## src/rtl/bit_serializer.sv

```systemverilog
// Parallel-to-serial converter: accepts a WIDTH-bit word with a ready/valid
// handshake and emits it one bit per shift_en cycle, with back-to-back frames.
module bit_serializer #(
    parameter int WIDTH     = 8,
    parameter int MSB_FIRST = 1,
    localparam int CW       = $clog2(WIDTH)
) (
    input  logic             clk,
    input  logic             reset,
    input  logic             load_valid,
    input  logic [WIDTH-1:0] load_data,
    output logic             load_ready,
    input  logic             shift_en,
    output logic             data_out,
    output logic             bit_valid,
    output logic             frame_done,
    output logic [CW-1:0]    bit_cnt
);

    typedef enum logic {
        IDLE  = 1'b0,
        SHIFT = 1'b1
    } state_t;

    localparam logic [CW-1:0] LAST_IDX = CW'(WIDTH - 1);
    localparam logic [CW-1:0] CNT_ONE  = CW'(1);

    state_t           state, state_d;
    logic [WIDTH-1:0] shift_reg, shift_reg_d;
    logic [CW-1:0]    bit_cnt_d;
    logic             data_out_d;
    logic             frame_done_d;
    logic             last_bit;
    logic             accept;

    always_ff @(posedge clk or negedge reset) begin
        if (!reset) begin
            state      <= IDLE;
            shift_reg  <= '0;
            bit_cnt    <= '0;
            data_out   <= 1'b0;
            frame_done <= 1'b0;
        end else begin
            state      <= state_d;
            shift_reg  <= shift_reg_d;
            bit_cnt    <= bit_cnt_d;
            data_out   <= data_out_d;
            frame_done <= frame_done_d;
        end
    end

    // data_out always holds the bit at the head of shift_reg, so on an
    // advance the next head is preloaded from the neighbouring position.
    always_comb begin
        state_d      = state;
        shift_reg_d  = shift_reg;
        bit_cnt_d    = bit_cnt;
        data_out_d   = data_out;
        frame_done_d = 1'b0;

        last_bit   = (state == SHIFT) && shift_en && (bit_cnt == LAST_IDX);
        load_ready = (state == IDLE) || last_bit;
        accept     = load_valid && load_ready;
        bit_valid  = (state == SHIFT) && shift_en;

        if (last_bit) begin
            frame_done_d = 1'b1;
        end

        if (accept) begin
            state_d     = SHIFT;
            shift_reg_d = load_data;
            bit_cnt_d   = '0;
            data_out_d  = (MSB_FIRST != 0) ? load_data[WIDTH-1] : load_data[0];
        end else if (last_bit) begin
            state_d     = IDLE;
            shift_reg_d = '0;
            bit_cnt_d   = '0;
            data_out_d  = 1'b0;
        end else if (bit_valid) begin
            bit_cnt_d = bit_cnt + CNT_ONE;
            if (MSB_FIRST != 0) begin
                shift_reg_d = {shift_reg[WIDTH-2:0], 1'b0};
                data_out_d  = shift_reg[WIDTH-2];
            end else begin
                shift_reg_d = {1'b0, shift_reg[WIDTH-1:1]};
                data_out_d  = shift_reg[1];
            end
        end
    end

endmodule

```

## config.mk

```make
export PLATFORM = asap7
export DESIGN_NAME = bit_serializer
export DESIGN_NICKNAME = d
export VERILOG_FILES = /design/src/rtl/bit_serializer.sv
export SDC_FILE = /design/constraint.sdc
export NUM_CORES = 1
export LEC_CHECK = 0
export BUFFER_PORTS_ARGS = -buffer_cell BUFx2_ASAP7_75t_R
export CAP_MARGIN = 40
export CELL_PAD_IN_SITES_DETAIL_PLACEMENT = 2
export CELL_PAD_IN_SITES_GLOBAL_PLACEMENT = 2
export CORE_ASPECT_RATIO = 0.9
export CORE_MARGIN = 2
export CORE_UTILIZATION = 35
export CORNER = BC
export DETAILED_ROUTE_END_ITERATION = 6
export GPL_TIMING_DRIVEN = 0
export PLACE_DENSITY = 0.78
export SYNTH_ARGS = -nofsm -noshare
export SYNTH_HDL_FRONTEND = slang
export SYNTH_SLANG_ARGS = --single-unit
export TNS_END_PERCENT = 50
```

## constraint.sdc

```tcl
# times in ps, capacitances in fF
create_clock -name clk -period 260 [get_ports clk]
set_input_delay 78 -clock clk [delete_from_list [all_inputs] [get_ports clk]]
set_output_delay 78 -clock clk [all_outputs]
set_load 2 [all_outputs]
```

==> results.toml, run 1 <==
[grt]
grt_pass1_wl_um = 365
grt_usage = 0.0356
grt_max_degree = 14
grt_overflow_total = 0
grt_pass1_vias = 716

[final_layout]
seq_area_sq_um = 4.93
largest_reg_flops = 7
area_delta_synth_final_pct = 34.2
final_cell_mix = "BUFx2, INVx1, DFFASRHQNx1, TIEHIx1, NOR2x1"
diodes = 0
layout.nets = 110
layout_commonest_cell = "BUFx2"
fillCellCount = 190
drive_above_1_share = 0.371
multi_input_area_sq_um = 3.67

[route]
postRouteAntennaNets = 0
drt-total-wl_um = 232
wl_m4_um = 16
drc = 0
vias = 704
drt_iter0_drc = 39
wire_per_inst_um = 1.77
routed-wl-m3_um = 113
firstDrtPassIters = 3
wl_m2_um = 85
routed_via_density = 5.37

[placed_design]
dp_hpwl_um = 190
gp_congestion = 0.493
port_buffers = 18

[pwr]
power.share.sequential = 0.408
internal_power_mw = 0.203
power.leakage_nw = 5.34
netSwitchingPower_mw = 0.114
pwr-share-comb = 0.380
power.share.clock = 0.213
p_sw_frac = 0.360
powerDensity_mw_per_mm2 = 24600
peakVddDrop_mv = 6.86

[floorplan]
rows = 17
ios = 19
die_w_um = 9.52
die_h_um = 8.97
die_area_sq_um = 85.3
core_area_sq_um = 25.0
initial_core_util = 0.383

[critical_path]
worstRegToRegCells = 5
crit_path_start_kind = "flip-flop"
worstPathMaxFanout = 5
cp-end-kind = "primary output"
endpoint = "load_ready"
worstPathArrival_ps = 163
reg2reg_slack_ps = 90
critPathKind = "flip-flop to primary output"
regToRegStartpoint = "bit_cnt[0]"
cp.required_ps = 182
setup.worst_path.start = "bit_cnt[0]"
reg2reg_to = "shift_reg[3]"

[clock_tree]
cts_tree = "done"
ctsHoldBuffers = 0
insertion_delay_ps = 31
clock-sinks = 13
cts_made_buffers = 3
clk_pin_slew_ps = 19
clockBufferDepth = 2
h-tree-depth = 1
cts_setup_buffers = 0
cts-root-buf = "BUFx2"
cts_resized = 0

[logic_synthesis]
syn-cell-area_sq_um = 9.59
ys_ff_latch = 13
synth_top_cell_area_share = 0.514
synth_top_area_cell = "DFFASRHQNx1"
synthCells = 63
synth_cell_types = 18
syn_avg_cell_area_sq_um = 0.152
synth.area.top_cells = "DFFASRHQNx1, AO221x2, NOR2x1"
ys_seq_area_frac = 0.514
synth_warnings = 1

[min_path]
worstHoldPathType = "primary input to asynchronous set/reset pin"

[sta]
slew_headroom = 0.831
period_minus_slack_ps = 241
period_share = 0.928
fin_setup_tns_ps = 0
fmax_mhz = 4140
worstMarginPinSlew_ps = 54.0
fin_skew_ps = 2.34
holdWs_ps = 48.4
slew_viol_final = 0
hold_viol = 0
rsz0062_at_grt = "false"
finalSetupViolations = 0

[status]
status = "completed"

[flow_run]
drv_cap = 0
power by group through the flow:
stage | Sequential [mW] | Clock [mW] | Combinational, mW
after floorplan | 0.128 | 0 | 0.0899
after global placement | 0.131 | 0 | 0.118
after detailed placement | 0.132 | 0 | 0.122
after CTS | 0.130 | 0.0678 | 0.122
after global routing | 0.131 | 0.0705 | 0.127
final | 0.129 | 0.0674 | 0.120
layout make-up:
| type | instances | share of cell area |
|---|---|---|
| sequential | 13 | 0.383 |
| tap | 34 | 0.0770 |
| clock buffer | 4 | 0.0351 |
| timing repair buffer | 18 | 0.102 |
| inverter | 15 | 0.0510 |
| buffer | 3 | 0.0227 |
| tie | 13 | 0.0442 |
| multi-input combinational | 31 | 0.285 |
cells by family (layout without fill, tap and decap cells):
kind of cell | after synthesis | after routing | synth area share
other | 1 | 13 | 0.00456
buffers and inverters | 18 | 40 | 0.0988
and+or+nand+nor | 18 | 18 | 0.193
DFF | 13 | 13 | 0.514
AOI/OAI and AO/OA | 13 | 13 | 0.190
cells in the mapped netlist:
| master | n |
|---|---|
| DFFASRHQNx1 | 13 |
| AO221x2 | 7 |
| AOI221x1 | 1 |
| AO21x1 | 3 |
| NOR2x1 | 8 |
| NOR3x2 | 1 |
| AND2x4 | 1 |
| INVx1 | 15 |
| BUFx6f | 1 |
| BUFx2 | 2 |
| TIEHIx1 | 1 |
| AND3x1 | 3 |
| AO32x1 | 1 |
| OR3x1 | 1 |
| OAI21x1 | 1 |
| OR3x2 | 1 |
| NAND2x1 | 2 |
| AND2x2 | 1 |
critical path, stage by stage, from the launching register on:
cell and delay, ps:
DFFASRHQNx1 64, NOR3x2 16, AO21x1 20, BUFx6f 15
BUFx2 16
metal layers:
metal	part of all wire	vias to the layer above	track usage
M4	0.069	16	0.0178
M3	0.49	36	0.0698
M7	0	-	0
M5	0.069	0	0.0196
M1	-	260	-
M6	0	0	0
M2	0.37	392	0.0677
worst min path at each step:
stage                 startpoint      endpoint  slack, ps
floorplan           shift_reg[0]  shift_reg[0]         48
global placement    shift_reg[0]  shift_reg[0]         50
global route               reset  shift_reg[5]         48
detailed placement  shift_reg[0]  shift_reg[0]         51
CTS                        reset  shift_reg[5]         48
finish                     reset  shift_reg[5]         48
metrics by stage:
stage	area (sq um)	utilization	std cells	worst slack [ps]	power [mW]
after floorplan	10.1	-	75	74.2	0.218
after global placement	12.4	0.496	127	36.7	0.249
after detailed placement	12.4	0.496	127	36.3	0.253
after CTS	12.9	0.514	131	18.2	0.320
after global routing	12.9	0.514	131	13.5	0.329
final	12.9	0.514	131	18.7	0.317
Power figures use the tool's default switching activity.
==> run 2, diff against run 1 <==
- SETUP_SLACK_MARGIN: not set -> 20.0
==> run 2 against run 1 <==
Compared with the run above:
- global-route usage grew 0.28 points
- flip-flop and latch count is the same
- power grew 4.8%
- worst hold slack lost 0.34 ps
- routed wire length grew 7.8%
==> results.toml, run 2 (synthesis results as in run 1) <==
[status]
status = "completed"

[sta]
hold_viol = 0
worstMarginPinSlew_ps = 42.9
slew_viol_final = 0
fin_setup_tns_ps = 0
fin_skew_ps = 2.25
rsz0062_at_grt = "false"
holdWs_ps = 48.1
fmax_mhz = 4280
finalSetupViolations = 0
period_minus_slack_ps = 233
slew_headroom = 0.866
period_share = 0.898

[critical_path]
cp.required_ps = 182
reg2reg_to = "shift_reg[3]"
worstPathMaxFanout = 5
crit_path_start_kind = "flip-flop"
worst-path-buf-inv = 2
critPathKind = "flip-flop to primary output"
crit_path_top_delay_cell = "DFFASRHQNx1"
regToRegStartpoint = "bit_cnt[0]"
slowest_delay_ps = 54
cp-end-kind = "primary output"
worstPathArrival_ps = 156
path_delay_family = "flip-flops"
worstRegToRegCells = 5
crit_chain = "NOR3x2 -> AO21x1 -> BUFx6f -> BUFx2"
reg2reg_slack_ps = 98

[route]
postRouteAntennaNets = 0
drt-total-wl_um = 250
routed_via_density = 5.29
wire_per_inst_um = 1.87
drc = 0
drt_iter0_drc = 40
vias = 709
firstDrtPassIters = 2

[floorplan]
die_h_um = 8.97
rows = 17
initial_core_util = 0.383
die_w_um = 9.52
ios = 19
die_area_sq_um = 85.3
core_area_sq_um = 25.0

[final_layout]
multi_input_area_sq_um = 3.67
fillCellCount = 185
diodes = 0
final_area_sq_um = 13.1
layout_commonest_cell = "BUFx2"
largest_reg_flops = 7
seq_area_sq_um = 4.93
final_cell_mix = "BUFx2, INVx1, DFFASRHQNx1, TIEHIx1, NOR2x1"
drive_above_1_share = 0.390
layout.nets = 113
area_delta_synth_final_pct = 36.9

[grt]
grt_pass1_vias = 752
grt_overflow_total = 0
grt_usage = 0.0384
grt_pass1_wl_um = 391
grt_max_degree = 14

[clock_tree]
insertion_delay_ps = 31
ctsHoldBuffers = 0
clock-sinks = 13
cts_resized = 0
cts-root-buf = "BUFx2"
cts_tree = "done"
clockBufferDepth = 2
h-tree-depth = 1
cts_made_buffers = 3
clk_pin_slew_ps = 19

[pwr]
power.leakage_nw = 5.54
internal_power_mw = 0.213
power.share.sequential = 0.375
powerDensity_mw_per_mm2 = 25300
pwr-share-comb = 0.421
p_sw_frac = 0.359
peakVddDrop_mv = 7.11
netSwitchingPower_mw = 0.119
power.share.clock = 0.204

[placed_design]
placed_cell_area_sq_um = 12.4
gp_congestion = 0.493
port_buffers = 18
dp_hpwl_um = 190

[min_path]
worstHoldPathType = "primary input to asynchronous set/reset pin"

[flow_run]
drv_cap = 0
## run 2: final cells by class
cell class	instances	share of cell area
tie cells	13	0.0433
clock buffers	4	0.0344
flip-flops and latches	13	0.375
multi-input cells	31	0.280
repair buffers	21	0.120
inverters	15	0.0499
plain buffers	3	0.0222
well taps	34	0.0755
## run 2: worst max path at each step
stage | start | end | depth (start not counted)
floorplan | shift_en | load_ready | 2
global placement | shift_en | load_ready | 4
detailed placement | shift_en | load_ready | 4
CTS | bit_cnt[2] | load_ready | 4
global route | bit_cnt[2] | load_ready | 4
finish | bit_cnt[0] | load_ready | 4
## run 2: layer usage
layer	routed length [um]	global-route usage	vias to the layer above
M1	-	-	266
M2	87	0.0681	389
M3	125	0.0808	38
M4	18	0.0183	16
M5	17	0.0201	0
M6	0	0	0
M7	0	0	-
## run 2: per-stage QoR
stage / cells / util / total power, mW / setup WS [ps]
CTS: 133 / 0.521 / 0.328 / 22.1
global route: 134 / 0.525 / 0.344 / 20.6
global placement: 127 / 0.496 / 0.249 / 36.7
floorplan: 75 / - / 0.218 / 74.2
finish: 134 / 0.525 / 0.332 / 26.5
detailed placement: 127 / 0.496 / 0.253 / 36.3
## run 2: power by group through the flow
stage	clock (mW)	sequential [mW]	combinational, mW
CTS	0.0678	0.124	0.136
floorplan	0	0.128	0.0899
detailed placement	0	0.132	0.122
finish	0.0678	0.124	0.140
global route	0.0710	0.126	0.147
global placement	0	0.131	0.118
## run 2: what timing repair did
item,4_1_cts,5_1_grt
setup endpoints to repair,1,1
pin swaps,0,1
setup buffers,2,1
==> run 3, diff against run 2 <==
- CORE_UTILIZATION: 35 -> 36
- PLACE_DENSITY: 0.78 -> 0.8
- RECOVER_POWER: not set -> 25
==> run 3 against run 2 <==
Compared with the run above:
- core utilization up 1.0 points
- clock-buffer cell count unchanged
- routed wire length decreased by 10%
- sequential power about the same
- clock skew about the same
- maximum frequency shrank 0.32%
- critical path depth stayed put
- non-clock buffer count rose by 1
- first-iteration DRC count decreased by 40%
==> results.toml, run 3 (synthesis results as in run 1) <==
[floorplan]
die_area_sq_um = 84.0
core_area_sq_um = 24.5
rows = 17
initial_core_util = 0.391
die_w_um = 9.44
die_h_um = 8.90
ios = 19

[route]
drt_iter0_drc = 24
vias = 724
routed_via_density = 5.36
firstDrtPassIters = 2
drt-total-wl_um = 225
postRouteAntennaNets = 0
drc = 0
wire_per_inst_um = 1.67

[final_layout]
instances_no_fill = 135
largest_reg_flops = 7
fillCellCount = 181
multi_input_area_sq_um = 3.67
final_cell_mix = "BUFx2, INVx1, DFFASRHQNx1, TIEHIx1, NOR2x1"
drive_above_1_share = 0.396
seq_area_sq_um = 4.93
area_delta_synth_final_pct = 36.8
diodes = 0
layout_commonest_cell = "BUFx2"
layout.nets = 114

[placed_design]
port_buffers = 18
dpl.cell_count = 127
detailedPlace.worstSlack_ps = 36.3
gp_congestion = 0.494
dp_hpwl_um = 174

[grt]
grt_overflow_total = 0
grt_max_degree = 14
grt_usage = 0.0324
grt_pass1_wl_um = 343
grt_pass1_vias = 696

[critical_path]
reg2reg_slack_ps = 96
cp-end-kind = "primary output"
worstPathMaxFanout = 5
cp.required_ps = 182
critPathKind = "flip-flop to primary output"
reg2reg_to = "shift_reg[3]"
crit_path_start_kind = "flip-flop"
worstPathArrival_ps = 156
worstRegToRegCells = 5
regToRegStartpoint = "bit_cnt[2]"

[sta]
period_share = 0.901
finalSetupViolations = 0
fmax_mhz = 4270
setup_ws_ps = 25.7
hold_viol = 0
slew_headroom = 0.860
fin_setup_tns_ps = 0
worstMarginPinSlew_ps = 44.8
slew_viol_final = 0
period_minus_slack_ps = 234
fin_skew_ps = 2.29
rsz0062_at_grt = "false"

[clock_tree]
clock-sinks = 13
clk_pin_slew_ps = 18
clockBufferDepth = 2
cts-root-buf = "BUFx2"
cts_made_buffers = 3
insertion_delay_ps = 31
cts_tree = "done"
h-tree-depth = 1

[pwr]
power.share.clock = 0.145
netSwitchingPower_mw = 0.116
power.leakage_nw = 5.49
peakVddDrop_mv = 7.07
p_sw_frac = 0.369
power.share.sequential = 0.389
powerDensity_mw_per_mm2 = 23900
internal_power_mw = 0.198
pwr-share-comb = 0.466

[status]
status = "completed"

[min_path]
worstHoldPathType = "primary input to asynchronous set/reset pin"

[flow_run]
drv_cap = 0
run 3: changes by cell type in the layout (fill, tap and decap cells not counted), sizes merged:
| cell | previous run | this run |
|---|---|---|
| BUF | 28 | 29 |
run 3: final cells by class:
cell class / instances / share of cell area
Sequential cell: 13 / 0.376
Multi-Input combinational cell: 31 / 0.280
Timing Repair Buffer: 22 / 0.131
Tap cell: 34 / 0.0756
Inverter: 15 / 0.0500
Tie cell: 13 / 0.0433
Clock buffer: 4 / 0.0222
Buffer: 3 / 0.0222
run 3: power groups by stage:
stage,Combinational [mW],Clock [mW],Sequential (mW)
finish,0.146,0.0456,0.122
global route,0.154,0.0490,0.123
CTS,0.121,0.0463,0.129
detailed placement,0.120,0,0.131
global placement,0.118,0,0.130
floorplan,0.0899,0,0.128
run 3: worst max path at each step:
stage	start	to	depth (start not counted)
CTS	bit_cnt[1]	load_ready	4
global placement	shift_en	load_ready	4
detailed placement	shift_en	load_ready	4
floorplan	shift_en	load_ready	2
global route	bit_cnt[2]	load_ready	4
finish	bit_cnt[2]	load_ready	4
run 3: stage by stage:
step / hold WS [ps] / utilization / total power [mW] / area, sq um
4_1_cts: 49.2 / 0.518 / 0.296 / 12.7
3_3_place_gp: 49.7 / 0.506 / 0.248 / 12.4
2_1_floorplan: 48.1 / - / 0.218 / 10.1
3_5_place_dp: 50.3 / 0.506 / 0.251 / 12.4
6_report: 48.5 / 0.535 / 0.314 / 13.1
5_1_grt: 48.2 / 0.535 / 0.327 / 13.1
run 3: what timing repair did:
action / in CTS / in global routing
hold endpoints to repair: 0 / 0
setup buffers: 0 / 4
hold buffers: 0 / 0
setup endpoints to repair: 0 / 1
gates resized for setup: 0 / 0
run 3: worst max-delay path, stage by stage, from the launching register on:
cell         delay, ps
DFFASRHQNx1         55
NOR3x2              19
AO21x1              20
BUFx6f              15
BUFx2               16
run 3: metal layers:
metal,routed length (um),global-route usage,share of wire,vias to the layer above
M2,84,0.0680,0.37,395
M1,-,-,-,268
M7,0,0,0,-
M3,111,0.0613,0.49,44
M4,18,0.0151,0.080,17
M6,0,0,0,0
M5,11,0.0143,0.049,0
